## src/rtl/lsu_pkg.sv

```systemverilog
// lsu_pkg: access-size encodings, FSM states, latencies and request legality for load_store_unit.
// Byte/half support is compiled in only when LSU_SUBWORD_EN is defined.
package lsu_pkg;
  localparam logic [1:0] SIZE_BYTE = 2'b00;
  localparam logic [1:0] SIZE_HALF = 2'b01;
  localparam logic [1:0] SIZE_WORD = 2'b10;
  localparam logic [1:0] SIZE_ILL  = 2'b11;
  typedef enum logic [2:0] {IDLE, RD, MRG, WR, RESP} lsu_state_e;
  localparam int LAT_ERR  = 1;
  localparam int LAT_WORD = 2;
  localparam int LAT_RMW  = 4;
`ifdef LSU_SUBWORD_EN
  localparam bit SUBWORD_EN = 1'b1;
`else
  localparam bit SUBWORD_EN = 1'b0;
`endif
  function automatic logic req_error(input logic [1:0] size, input logic [1:0] lo);
    return size == SIZE_ILL || (size == SIZE_HALF && lo[0]) || (size == SIZE_WORD && lo != 2'b00) ||
           (!SUBWORD_EN && size != SIZE_WORD);
  endfunction
endpackage

```

## src/rtl/byte_lane_align.sv

```systemverilog
// byte_lane_align: little-endian lane extraction/extension for loads and lane merge for stores.
module byte_lane_align import lsu_pkg::*; (
  input  logic [1:0]  size,
  input  logic        sign_ext,
  input  logic [1:0]  lane,
  input  logic [31:0] rdata,
  input  logic [31:0] wdata,
  output logic [31:0] load_data,
  output logic [31:0] merge_data
);
  logic [7:0]  rbyte;
  logic [15:0] rhalf;
  logic [31:0] mask, wrep;
  always_comb begin
    rbyte = 8'(rdata >> {lane, 3'b000});
    rhalf = lane[1] ? rdata[31:16] : rdata[15:0];
    load_data = size == SIZE_BYTE ? {{24{sign_ext & rbyte[7]}}, rbyte} :
                size == SIZE_HALF ? {{16{sign_ext & rhalf[15]}}, rhalf} : rdata;
    mask = size == SIZE_BYTE ? 32'h0000_00FF << {lane, 3'b000} :
           size == SIZE_HALF ? (lane[1] ? 32'hFFFF_0000 : 32'h0000_FFFF) : '1;
    wrep = size == SIZE_BYTE ? {4{wdata[7:0]}} : size == SIZE_HALF ? {2{wdata[15:0]}} : wdata;
    merge_data = (rdata & ~mask) | (wrep & mask);
  end
endmodule

```

## src/rtl/load_store_unit.sv

```systemverilog
// load_store_unit: single-outstanding load/store FSM in front of a synchronous data memory.
// Define LSU_SUBWORD_EN to build byte/half accesses (read-modify-write stores); otherwise they error.
module load_store_unit import lsu_pkg::*; #(
  parameter int ADDR_WIDTH = 32
) (
  input  logic                  clock,
  input  logic                  reset_n,
  input  logic                  reqValid,
  output logic                  reqReady,
  input  logic                  reqWrite,
  input  logic [1:0]            reqSize,
  input  logic                  reqSigned,
  input  logic [ADDR_WIDTH-1:0] reqAddress,
  input  logic [31:0]           reqWriteData,
  output logic                  respValid,
  output logic [31:0]           respData,
  output logic                  respError,
  output logic [ADDR_WIDTH-1:0] memAddress,
  output logic [31:0]           memWriteData,
  output logic                  memRead,
  output logic                  memWrite,
  input  logic [31:0]           memReadData
);
  lsu_state_e state_q, state_d;
  logic write_q, write_d, signed_q, signed_d, err_q, err_d;
  logic [1:0] size_q, size_d;
  logic [ADDR_WIDTH-1:0] addr_q, addr_d;
  logic [31:0] wdata_q, wdata_d, load_data, store_data;
  logic accept;
  assign accept = reqValid && state_q == IDLE;
  always_ff @(posedge clock or negedge reset_n) begin
    if (!reset_n) begin
      state_q  <= IDLE;
      write_q  <= 1'b0;
      signed_q <= 1'b0;
      err_q    <= 1'b0;
      size_q   <= 2'b00;
      addr_q   <= '0;
      wdata_q  <= '0;
    end else begin
      state_q  <= state_d;
      write_q  <= write_d;
      signed_q <= signed_d;
      err_q    <= err_d;
      size_q   <= size_d;
      addr_q   <= addr_d;
      wdata_q  <= wdata_d;
    end
  end
  always_comb begin
    write_d  = accept ? reqWrite : write_q;
    signed_d = accept ? reqSigned : signed_q;
    size_d   = accept ? reqSize : size_q;
    addr_d   = accept ? reqAddress : addr_q;
    wdata_d  = accept ? reqWriteData : wdata_q;
    err_d    = accept ? req_error(reqSize, reqAddress[1:0]) : err_q;
  end
  always_comb begin
    state_d = state_q;
    case (state_q)
      IDLE: if (accept) state_d = req_error(reqSize, reqAddress[1:0]) ? RESP :
                                  (reqWrite && reqSize == SIZE_WORD) ? WR : RD;
`ifdef LSU_SUBWORD_EN
      RD:   state_d = write_q ? MRG : RESP;
      MRG:  state_d = WR;
`else
      RD:   state_d = RESP;
`endif
      WR:   state_d = RESP;
      default: state_d = IDLE;
    endcase
  end
`ifdef LSU_SUBWORD_EN
  logic [31:0] merge_q, merge_d, merge_data;
  byte_lane_align u_align (
    .size(size_q), .sign_ext(signed_q), .lane(addr_q[1:0]), .rdata(memReadData),
    .wdata(wdata_q), .load_data(load_data), .merge_data(merge_data)
  );
  always_comb merge_d = state_q == MRG ? merge_data : merge_q;
  always_ff @(posedge clock or negedge reset_n) begin
    if (!reset_n) merge_q <= '0;
    else merge_q <= merge_d;
  end
  assign store_data = size_q == SIZE_WORD ? wdata_q : merge_q;
`else
  logic unused_sub;
  assign unused_sub = ^{size_q, signed_q};
  assign load_data  = memReadData;
  assign store_data = wdata_q;
`endif
  // All outputs decode from registered state, so the async reset clears them at once.
  always_comb begin
    reqReady     = state_q == IDLE;
    memRead      = state_q == RD;
    memWrite     = state_q == WR;
    respValid    = state_q == RESP;
    respError    = respValid && err_q;
    respData     = (respValid && !err_q && !write_q) ? load_data : '0;
    memAddress   = addr_q & ~ADDR_WIDTH'(3);
    memWriteData = memWrite ? store_data : '0;
  end
endmodule

```

## config.mk

```make
export PLATFORM = asap7
export DESIGN_NAME = load_store_unit
export DESIGN_NICKNAME = d
export VERILOG_FILES = /design/src/rtl/lsu_pkg.sv /design/src/rtl/byte_lane_align.sv /design/src/rtl/load_store_unit.sv
export SDC_FILE = /design/constraint.sdc
export NUM_CORES = 1
export LEC_CHECK = 0
export ABC_AREA = 1
export BUFFER_PORTS_ARGS = -buffer_cell BUFx4_ASAP7_75t_R
export CORE_UTILIZATION = 55
export CORNER = TC
export DETAILED_ROUTE_END_ITERATION = 16
export PLACE_DENSITY = 0.85
export SLEW_MARGIN = 10
export SYNTH_ARGS = -nofsm -noshare
export SYNTH_HDL_FRONTEND = slang
export SYNTH_HIERARCHICAL = 1
export SYNTH_MINIMUM_KEEP_SIZE = 0
export SYNTH_SLANG_ARGS = --single-unit
```

## constraint.sdc

```tcl
# times in ps, capacitances in fF
create_clock -name clock -period 714 [get_ports clock]
set_clock_uncertainty 15 [all_clocks]
set_input_delay 142.8 -clock clock [delete_from_list [all_inputs] [get_ports clock]]
set_output_delay 142.8 -clock clock [all_outputs]
set_load 5 [all_outputs]
```

==> results of run 1 <==
where the power goes:
| part | leakage [nW] | internal, mW | switching, mW |
|---|---|---|---|
| Combinational | 52.5 | 0.140 | 0.271 |
| Sequential | 12.5 | 0.197 | 0.0305 |
| Clock | 2.17 | 0.0430 | 0.0371 |
critical path, cell delays in order, from the launching register on:
cell	delay, ps
DFFASRHQNx1_ASAP7_75t_R	81
INVx2_ASAP7_75t_R	18
OR3x1_ASAP7_75t_R	94
BUFx3_ASAP7_75t_R	68
NOR2x1_ASAP7_75t_R	19
BUFx4_ASAP7_75t_R	34
stage by stage:
step                      cell area (sq um)  std cells
after global placement                89.27        798
after global routing                  90.99        812
after CTS                             90.99        812
after detailed placement              89.27        798
final                                 90.99        812
after floorplan                       70.73        553
flip-flops by register name, summed over array words and instances (netlist names):
register,count
addr_q,30
err_q,1
state_q,3
store_data,32
write_q,1
layout make-up:
type                       count  area, sq um  share of cell area [%]
clock buffer                  13        1.648                   1.811
timing repair buffer         206        21.11                   23.20
inverter                     103        4.549                   4.999
tie                           69        3.018                   3.317
clock inverter                 1      0.07290                 0.08012
multi-input combinational    273        32.86                   36.12
sequential                    67        25.40                   27.91
tap                           80        2.333                   2.564
worst max path at each step:
stage	start	end	slack, ps	depth (start not counted)
finish	state_q[2]	memWriteData[20]	174	5
global route	state_q[2]	memWriteData[19]	153	5
CTS	state_q[2]	memWriteData[30]	171	5
detailed placement	state_q[2]	memWriteData[30]	238	5
global placement	state_q[2]	memWriteData[29]	244	5
floorplan	state_q[0]	respData[10]	353	5
synthesized netlist by cell type:
master | n | share of area, %
NOR3x1_ASAP7_75t_R | 94 | 22
NAND3x1_ASAP7_75t_R | 2 | 0.47
INVx2_ASAP7_75t_R | 1 | 0.086
BUFx3_ASAP7_75t_R | 18 | 2.3
BUFx12f_ASAP7_75t_R | 5 | 1.9
AND3x1_ASAP7_75t_R | 1 | 0.13
INVx1_ASAP7_75t_R | 101 | 6.5
NAND2x2_ASAP7_75t_R | 1 | 0.22
DFFASRHQNx1_ASAP7_75t_R | 67 | 37
INVx3_ASAP7_75t_R | 1 | 0.11
TIELOx1_ASAP7_75t_R | 1 | 0.065
BUFx2_ASAP7_75t_R | 8 | 0.86
OR2x2_ASAP7_75t_R | 1 | 0.13
NOR2x1_ASAP7_75t_R | 101 | 13
OAI21x1_ASAP7_75t_R | 3 | 0.52
AOI21x1_ASAP7_75t_R | 63 | 11
OR3x1_ASAP7_75t_R | 1 | 0.13
TIEHIx1_ASAP7_75t_R | 1 | 0.065
BUFx5_ASAP7_75t_R | 1 | 0.17
NAND2x1_ASAP7_75t_R | 6 | 0.77
BUFx6f_ASAP7_75t_R | 9 | 1.9
placed cells by master (no fill, tap or decap), drive strengths merged:
cell type,count
OR3,1
OR2,1
AOI21,63
NOR2,101
DFFASRHQN,67
NAND3,2
NAND2,7
BUF,219
NOR3,94
INV,104
TIEHI,67
OAI21,3
AND3,1
TIELO,2
cell families (layout without fill, tap and decap cells):
logic type,after synthesis,after routing,synth area share (%)
DFF,67,67,37.46
other,2,69,0.1290
buffers and inverters,144,323,13.94
and+or+nand+nor,207,207,37.12
AOI/OAI and AO/OA,66,66,11.35
routing by layer:
layer	GRT usage [%]	share of wire, %
M4	4.264	13
M7	0	0
M5	4.159	6.6
M2	23.22	33
M3	21.32	48
M6	0	0
==> out/qor.csv, run 1 <==
stage;metric;value;unit
place;Final HPWL DP;1124;um
timing;number of hold violations in the final report;0;
grt;global routing usage summed across all routing layers;10.74;%
worst_setup_path;Setup crit end kind;output port;
worst_setup_path;terminus of the critical flop-to-flop path;addr_q[23];
clock_tree;clock latency on the worst-skew pair;60;ps
finish;layout overhead on the synthesized area;34.22;%
worst_setup_path;Worst Path Max Fanout;17;
finish;number of antenna diodes;0;
timing;Final WS setup;174.3;ps
yosys;proportion of synthesized chip area in sequential cells;37.46;%
worst_setup_path;r2r setup slk;315;ps
timing;Setup TNS;0;ps
power;power density of the placed cells;7897;mW/mm^2
grt;total congestion overflow;0;
detailed_routing;mean number of vias per cell;6.084;
finish;proportion of layout cells with a drive suffix above 1;30.60;%
detailed_routing;antenna-violating nets left;0;
clock_tree;cts bufs inserted;9;
yosys;Avg Cell Area, Syn;0.1395;sq um
floorplanning;Die ar.;171.7;sq um
worst_setup_path;data arrival at the endpoint of the critical path;382;ps
clock_tree;CTS-repair resized insts;0;
yosys;number of register bits inferred by synthesis;67;
detailed_routing;M2 WL;482;um
clock_tree;Clock transition at path regs;22;ps
detailed_routing;sum of M4 wire segment lengths after detailed routing;185;um
power;total power after layout;718.6;uW
flow_run;total of max-cap violations;0;
finish;net count of the finished layout;832;
timing;final number of max-transition violations;0;
finish;utilization after layout;76.11;%
outcome;status;finished, final reports clean;
hold_path;end point of the most critical hold path;addr_q[29];
timing;final setup violation count;0;
detailed_routing;number of DRC violations after detailed-routing iteration 0;74;
worst_setup_path;required time of the worst setup path;556;ps
timing;transition time at the pin with the least slew margin;229.3;ps
clock_tree;Clock Tree Root;BUFx4_ASAP7_75t_R;
detailed_routing;routed wire length;1474;um
clock_tree;Max clock buf depth;2;
detailed_routing;M3 wire length;708;um
detailed_routing;count of TritonRoute iterations in the first routing pass;3;
worst_setup_path;CP Launch Type;flip-flop;
timing;shortest period the worst path allows;539.7;ps
floorplanning;vertical die dimension;13.10;um
timing;upper clock frequency limit;1.853;GHz
floorplanning;starting density of the core;56.71;%
clock_tree;clock tree from TritonCTS;done;
worst_setup_path;critical path start-end classification;reg -> out;
detailed_routing;post-route DRC violation count;0;
yosys;Distinct cells, synth;21;
worst_setup_path;FF-to-FF path depth;4;
yosys;warning count from the yosys run;32;
hold_path;cell depth of the worst min-delay path;3;
hold_path;Min-Delay Startpoint;addr_q[29];
finish;Filler Cells Inserted;627;
detailed_routing;average wire per cell in the routed design;1.815;um
clock_tree;count of hold-fix buffers inserted at cts;0;
power;leakage power;67.18;nW
clock_tree;Sink Count;67;
place;Setup WS pre-CTS;238.3;ps
hold_path;path type of the worst min-delay path;reg -> reg;
power;VDD IR-drop max;0.005198;V
floorplanning;core area;119.6;sq um
grt;pin count of the biggest net entering global routing;68;
timing;worst max-slew margin expressed relative to the limit;28.36;%
floorplanning;number of top-level design ports;204;
yosys;synthesized cell area;67.80;sq um
place;gp weighted congestion;0.5467;
clock_tree;Post-CTS Setup Inserts;0;
floorplanning;horizontal extent of the die;13.10;um
floorplanning;placement row count;40;
grt;vias in the first global route;4849;
grt;global-route wire length before repair;2346;um
place;IO buf count;200;
detailed_routing;DR vias;4940;
worst_setup_path;worst flop-to-flop path startpoint;state_q[1];
timing;worst slack on hold paths;54.49;ps
clock_tree;level count of the clock H-tree;3;
yosys;number of cells produced by synthesis;486;
timing;RSZ-0062 raised after global routing;false;
timing;fraction of the cycle the final worst path needs;75.58;%
(Power assumes the default switching activity.)
==> run 2: changes to the inputs <==
--- a/config.mk
+++ b/config.mk
@@ -7,10 +7,10 @@
 export LEC_CHECK = 0
 export ABC_AREA = 1
 export BUFFER_PORTS_ARGS = -buffer_cell BUFx4_ASAP7_75t_R
-export CORE_UTILIZATION = 55
+export CORE_UTILIZATION = 46
 export CORNER = TC
 export DETAILED_ROUTE_END_ITERATION = 16
-export PLACE_DENSITY = 0.85
+export PLACE_DENSITY = 0.76
 export SLEW_MARGIN = 10
 export SYNTH_ARGS = -nofsm -noshare
 export SYNTH_HDL_FRONTEND = slang
==> constraint.sdc (replaced) <==
# times in ps, capacitances in fF
create_clock -name clock -period 460 [get_ports clock]
set_clock_uncertainty 15 [all_clocks]
set_input_delay 92 -clock clock [delete_from_list [all_inputs] [get_ports clock]]
set_output_delay 92 -clock clock [all_outputs]
set_load 5 [all_outputs]
==> run 2 against run 1 <==
Against the previous run:
- clock power increased by 36%
- non-clock buffer count increased by 2
- sequential power increased by 56%
- wire length decreased by 0.14%
- die area increased by 16%
- largest power group unchanged
==> out/qor.csv, run 2 (same netlist as run 1, synthesis figures left out) <==
stage;metric;value;unit
floorplanning;starting density of the core;47.18;%
place;dpl cells;808;
grt;vias in the first global route;4891;
detailed_routing;number of DRC violations after detailed-routing iteration 0;103;
timing;fraction of the cycle the final worst path needs;95.52;%
finish;net count of the finished layout;834;
clock_tree;level count of the clock H-tree;3;
timing;number of hold violations in the final report;0;
grt;global routing usage summed across all routing layers;9.108;%
clock_tree;count of hold-fix buffers inserted at cts;0;
detailed_routing;antenna-violating nets left;0;
grt;pin count of the biggest net entering global routing;68;
detailed_routing;average wire per cell in the routed design;1.789;um
clock_tree;Sink Count;67;
worst_setup_path;required time of the worst setup path;353;ps
power;internal power component;575.7;uW
grt;total congestion overflow;0;
worst_setup_path;critical path start-end classification;reg -> out;
finish;commonest non-fill, non-tap cells in the layout;209 x BUFx4_ASAP7_75t_R, 101 x INVx1_ASAP7_75t_R, 101 x NOR2x1_ASAP7_75t_R;
worst_setup_path;Worst Path Max Fanout;25;
finish;utilization after layout;63.54;%
clock_tree;CTS-repair resized insts;0;
detailed_routing;mean number of vias per cell;6.046;
detailed_routing;M3 wire length;701;um
power;VDD IR-drop max;0.006369;V
outcome;status;finished, final reports clean;
clock_tree;clock latency on the worst-skew pair;61;ps
worst_setup_path;Setup crit end kind;output port;
worst_setup_path;CP Launch Type;flip-flop;
clock_tree;Max clock buf depth;2;
power;leakage power;67.21;nW
worst_setup_path;data arrival at the endpoint of the critical path;332;ps
clock_tree;Clock Tree Root;BUFx4_ASAP7_75t_R;
power;Seq pwr share;32.0;%
detailed_routing;M2 WL;483;um
detailed_routing;sum of M4 wire segment lengths after detailed routing;173;um
finish;max reg flops;32;
clock_tree;cts bufs inserted;9;
worst_setup_path;cells along the critical path;NAND2x2, OR2x2, BUFx6f, NOR3x1, BUFx4;
timing;worst max-slew margin expressed relative to the limit;40.34;%
finish;most common library cell in the layout ignoring fill and taps;BUFx4_ASAP7_75t_R;
finish;layout overhead on the synthesized area;34.69;%
timing;Final WS setup;20.60;ps
timing;final setup violation count;0;
timing;transition time at the pin with the least slew margin;190.9;ps
power;sw frac;47.74;%
power;clock network fraction of design power;9.9;%
flow_run;total of max-cap violations;0;
clock_tree;Post-CTS Setup Inserts;0;
finish;proportion of layout cells with a drive suffix above 1;30.88;%
place;Final HPWL DP;1082;um
clock_tree;Clock transition at path regs;21;ps
floorplanning;number of top-level design ports;204;
timing;Setup TNS;0;ps
hold_path;path type of the worst min-delay path;in -> async;
place;gp weighted congestion;0.5534;
timing;shortest period the worst path allows;439.4;ps
finish;number of standard cells in the final layout excluding fillers;823;
floorplanning;vertical die dimension;14.14;um
floorplanning;placement row count;44;
detailed_routing;routed wire length;1472;um
clock_tree;clock tree from TritonCTS;done;
detailed_routing;DR vias;4976;
finish;number of antenna diodes;0;
grt;global-route wire length before repair;2315;um
detailed_routing;count of TritonRoute iterations in the first routing pass;3;
worst_setup_path;highest cell delay on the worst timing path;80;ps
power;net switching power;526.0;uW
timing;upper clock frequency limit;2.276;GHz
worst_setup_path;cell with the largest stage delay on the worst path;DFFASRHQNx1_ASAP7_75t_R;
timing;final number of max-transition violations;0;
place;Setup WS pre-CTS;89.42;ps
detailed_routing;post-route DRC violation count;0;
floorplanning;Die ar.;199.9;sq um
floorplanning;horizontal extent of the die;14.14;um
power;power density of the placed cells;12070;mW/mm^2
power;part of the power in combinational logic;58.1;%
floorplanning;core area;143.7;sq um
place;IO buf count;200;
timing;RSZ-0062 raised after global routing;false;
==> run 2: cell types whose count changed in the layout (fill, tap and decap cells not counted), sizes merged <==
cell  before  now
INV      104  105
BUF      219  221
==> run 2: routing by layer <==
metal	share of wire [%]	global-route usage (%)	vias to the layer above
M5	7.7	4.624	0
M4	12	3.867	131
M7	0	0	-
M3	48	18.07	370
M1	-	-	1899
M6	0	0	0
M2	33	18.28	2576
==> run 2: power by group through the flow <==
stage               logic, mW  clock network (mW)  registers, mW
floorplan               0.538                   0          0.353
global placement        0.636                   0          0.357
detailed placement      0.642                   0          0.359
CTS                     0.645               0.111          0.353
global route            0.668               0.116          0.358
finish                  0.640               0.109          0.353
==> run 2: stage by stage <==
step	cell area [sq um]	hold WS, ps	total power [mW]
2_1_floorplan	70.73	52.94	0.8916
3_3_place_gp	89.86	54.61	0.9936
3_5_place_dp	89.86	55.38	1.001
4_1_cts	91.31	40.73	1.109
5_1_grt	91.31	35.43	1.143
6_report	91.31	36.03	1.102
==> run 2: worst max-delay path, delay by kind of cell, from the launching register on <==
kind / cells / cell delay [ps]
flops: 1 / 80
buf+inv: 2 / 90
simple gates: 3 / 93
==> run 2: final cells by class <==
cell class,count,area [sq um]
repair buffers,208,21.46
well taps,88,2.566
multi-input cells,273,32.86
fillers,798,52.39
clock buffers,13,1.312
flip-flops and latches,67,25.40
tie cells,69,3.018
inverters,103,4.549
clock inverters,2,0.1458
==> run 2: worst paths after layout <==
path | startpoint | endpoint | slack [ps] | cells past startpoint
worst max-delay path | state_q[0] | respData[6] | 21 | 5
worst min-delay path | reset_n | store_data[21] | 36 | 1
worst max register to register | state_q[1] | store_data[2] | 158 | 4
worst min register to register | addr_q[29] | addr_q[29] | 55 | 3
max in group asynchronous | reset_n | store_data[31] | 346 | 1
min in group clock | reqAddress[30] | addr_q[30] | 43 | 3
==> run 3: changes to the inputs <==
--- a/config.mk
+++ b/config.mk
@@ -7,10 +7,13 @@
 export LEC_CHECK = 0
 export ABC_AREA = 1
 export BUFFER_PORTS_ARGS = -buffer_cell BUFx4_ASAP7_75t_R
-export CORE_UTILIZATION = 46
+export CELL_PAD_IN_SITES_DETAIL_PLACEMENT = 1
+export CELL_PAD_IN_SITES_GLOBAL_PLACEMENT = 1
+export CORE_MARGIN = 1
+export CORE_UTILIZATION = 35
 export CORNER = TC
 export DETAILED_ROUTE_END_ITERATION = 16
-export PLACE_DENSITY = 0.76
+export PLACE_DENSITY = 0.75
 export SLEW_MARGIN = 10
 export SYNTH_ARGS = -nofsm -noshare
 export SYNTH_HDL_FRONTEND = slang
==> run 3 against run 2 <==
Against the previous run:
- die area rose by 27%
- register-to-register slack got worse by 15 ps
- combinational power rose by 0.8%
- maximum frequency fell by 1.8%
- count of clock-buffer cells in the layout did not move
- core utilization fell by 15 points
- total power rose by 2.0%
- cell area rose by 1.0%
- flip-flop and latch count did not move
==> out/qor.csv, run 3 (same netlist as run 1, synthesis figures left out) <==
stage;metric;value;unit
detailed_routing;sum of M4 wire segment lengths after detailed routing;157;um
power;leakage power;67.99;nW
worst_setup_path;Setup crit end kind;output port;
clock_tree;CTS-repair resized insts;0;
floorplanning;horizontal extent of the die;15.92;um
timing;upper clock frequency limit;2.236;GHz
clock_tree;level count of the clock H-tree;3;
clock_tree;cts bufs inserted;9;
grt;pin count of the biggest net entering global routing;68;
timing;fraction of the cycle the final worst path needs;97.23;%
timing;worst max-slew margin expressed relative to the limit;44.26;%
timing;final number of max-transition violations;0;
worst_setup_path;critical path start-end classification;reg -> out;
power;power density of the placed cells;12180;mW/mm^2
worst_setup_path;cell with the largest stage delay on the worst path;DFFASRHQNx1_ASAP7_75t_R;
clock_tree;Post-CTS Setup Inserts;0;
place;Final HPWL DP;1198;um
floorplanning;starting density of the core;35.48;%
finish;number of antenna diodes;0;
timing;number of hold violations in the final report;0;
worst_setup_path;Worst Path Max Fanout;23;
worst_setup_path;cells along the critical path;NAND2x2, OR2x2, BUFx6f, NOR3x1, BUFx4;
finish;area of the multi-input gates;32.86;sq um
finish;utilization after layout;48.28;%
clock_tree;Clock Tree Root;BUFx4_ASAP7_75t_R;
detailed_routing;count of TritonRoute iterations in the first routing pass;6;
floorplanning;vertical die dimension;15.92;um
finish;Filler Cells Inserted;1298;
timing;Setup TNS;0;ps
floorplanning;number of top-level design ports;204;
outcome;status;finished, final reports clean;
hold_path;path type of the worst min-delay path;in -> async;
power;VDD IR-drop max;0.003601;V
finish;net count of the finished layout;836;
finish;number of standard cells in the final layout excluding fillers;840;
finish;layout overhead on the synthesized area;36.09;%
detailed_routing;routed wire length;1601;um
clock_tree;clock latency on the worst-skew pair;62;ps
clock_tree;clock tree from TritonCTS;done;
grt;global routing usage summed across all routing layers;7.857;%
timing;final setup violation count;0;
finish;proportion of layout cells with a drive suffix above 1;31.17;%
timing;RSZ-0062 raised after global routing;false;
grt;global-route wire length before repair;2513;um
finish;max reg flops;32;
worst_setup_path;data arrival at the endpoint of the critical path;340;ps
detailed_routing;average wire per cell in the routed design;1.906;um
floorplanning;Die ar.;253.4;sq um
detailed_routing;post-route DRC violation count;0;
timing;shortest period the worst path allows;447.3;ps
finish;Register Area;25.40;sq um
finish;commonest non-fill, non-tap cells in the layout;209 x BUFx4_ASAP7_75t_R, 101 x INVx1_ASAP7_75t_R, 101 x NOR2x1_ASAP7_75t_R;
detailed_routing;number of DRC violations after detailed-routing iteration 0;62;
worst_setup_path;required time of the worst setup path;353;ps
worst_setup_path;CP Launch Type;flip-flop;
clock_tree;Max clock buf depth;2;
place;dpl cells;824;
detailed_routing;antenna-violating nets left;0;
place;IO buf count;200;
timing;transition time at the pin with the least slew margin;178.4;ps
clock_tree;Sink Count;67;
detailed_routing;DR vias;4921;
detailed_routing;M2 WL;552;um
clock_tree;Clock transition at path regs;23;ps
detailed_routing;mean number of vias per cell;5.858;
floorplanning;core area;191.1;sq um
grt;vias in the first global route;5175;
clock_tree;count of hold-fix buffers inserted at cts;0;
floorplanning;placement row count;51;
worst_setup_path;highest cell delay on the worst timing path;80;ps
flow_run;total of max-cap violations;0;
detailed_routing;M3 wire length;763;um
finish;most common library cell in the layout ignoring fill and taps;BUFx4_ASAP7_75t_R;
grt;total congestion overflow;0;
place;gp weighted congestion;0.5627;
run 3: cell types whose count changed in the layout (fill, tap and decap cells not counted):
| cell | before | now |
|---|---|---|
| INVx4_ASAP7_75t_R | 0 | 2 |
| INVx3_ASAP7_75t_R | 3 | 2 |
| BUFx2_ASAP7_75t_R | 3 | 1 |
| BUFx3_ASAP7_75t_R | 2 | 3 |
| BUFx6f_ASAP7_75t_R | 6 | 7 |
| BUFx8_ASAP7_75t_R | 1 | 3 |
run 3: metrics by stage:
| step | instance area (sq um) | hold WS, ps | power (mW) | worst slack, ps |
|---|---|---|---|---|
| 2_1_floorplan | 70.73 | 52.94 | 0.8916 | 149.5 |
| 3_3_place_gp | 90.50 | 54.60 | 1.001 | 88.85 |
| 3_5_place_dp | 90.50 | 55.48 | 1.010 | 85.01 |
| 4_1_cts | 92.26 | 39.04 | 1.135 | 13.18 |
| 5_1_grt | 92.26 | 36.62 | 1.168 | 0.8740 |
| 6_report | 92.26 | 37.04 | 1.124 | 12.72 |
run 3: metal layers:
metal / part of all wire [%] / global-route usage [%]
M2: 34 / 15.87
M3: 48 / 15.96
M6: 0 / 0
M4: 9.8 / 2.777
M5: 7.9 / 3.948
M7: 0 / 0
run 3: final cells by class:
| type | instances | area share, % |
|---|---|---|
| Clock buffer | 13 | 1.643 |
| Multi-Input combinational cell | 273 | 35.62 |
| Clock inverter | 3 | 0.2686 |
| Tie cell | 69 | 3.271 |
| Timing Repair Buffer | 210 | 23.51 |
| Sequential cell | 67 | 27.53 |
| Tap cell | 102 | 3.224 |
| Inverter | 103 | 4.930 |
run 3: worst max-delay path: cells and delay by family, from the launching register on:
kind	cells	cell delay (ps)
AND/OR/NAND/NOR	3	96
buffers and inverters	2	90
flip-flops	1	80
run 3: final timing paths:
path | start | to | slack [ps] | depth (start not counted)
max | state_q[0] | respData[6] | 13 | 5
min | reset_n | store_data[20] | 37 | 1
min in group clock | reqAddress[22] | addr_q[22] | 41 | 3
max reg2reg | state_q[1] | addr_q[7] | 142 | 4
max in group asynchronous | reset_n | store_data[31] | 338 | 1
min reg2reg | addr_q[12] | addr_q[12] | 54 | 3
run 3: report_power, final:
| group | internal (mW) | switching [mW] | total (mW) |
|---|---|---|---|
| combinational | 0.223 | 0.423 | 0.645 |
| clock | 0.0617 | 0.0639 | 0.126 |
| sequential | 0.305 | 0.0471 | 0.353 |
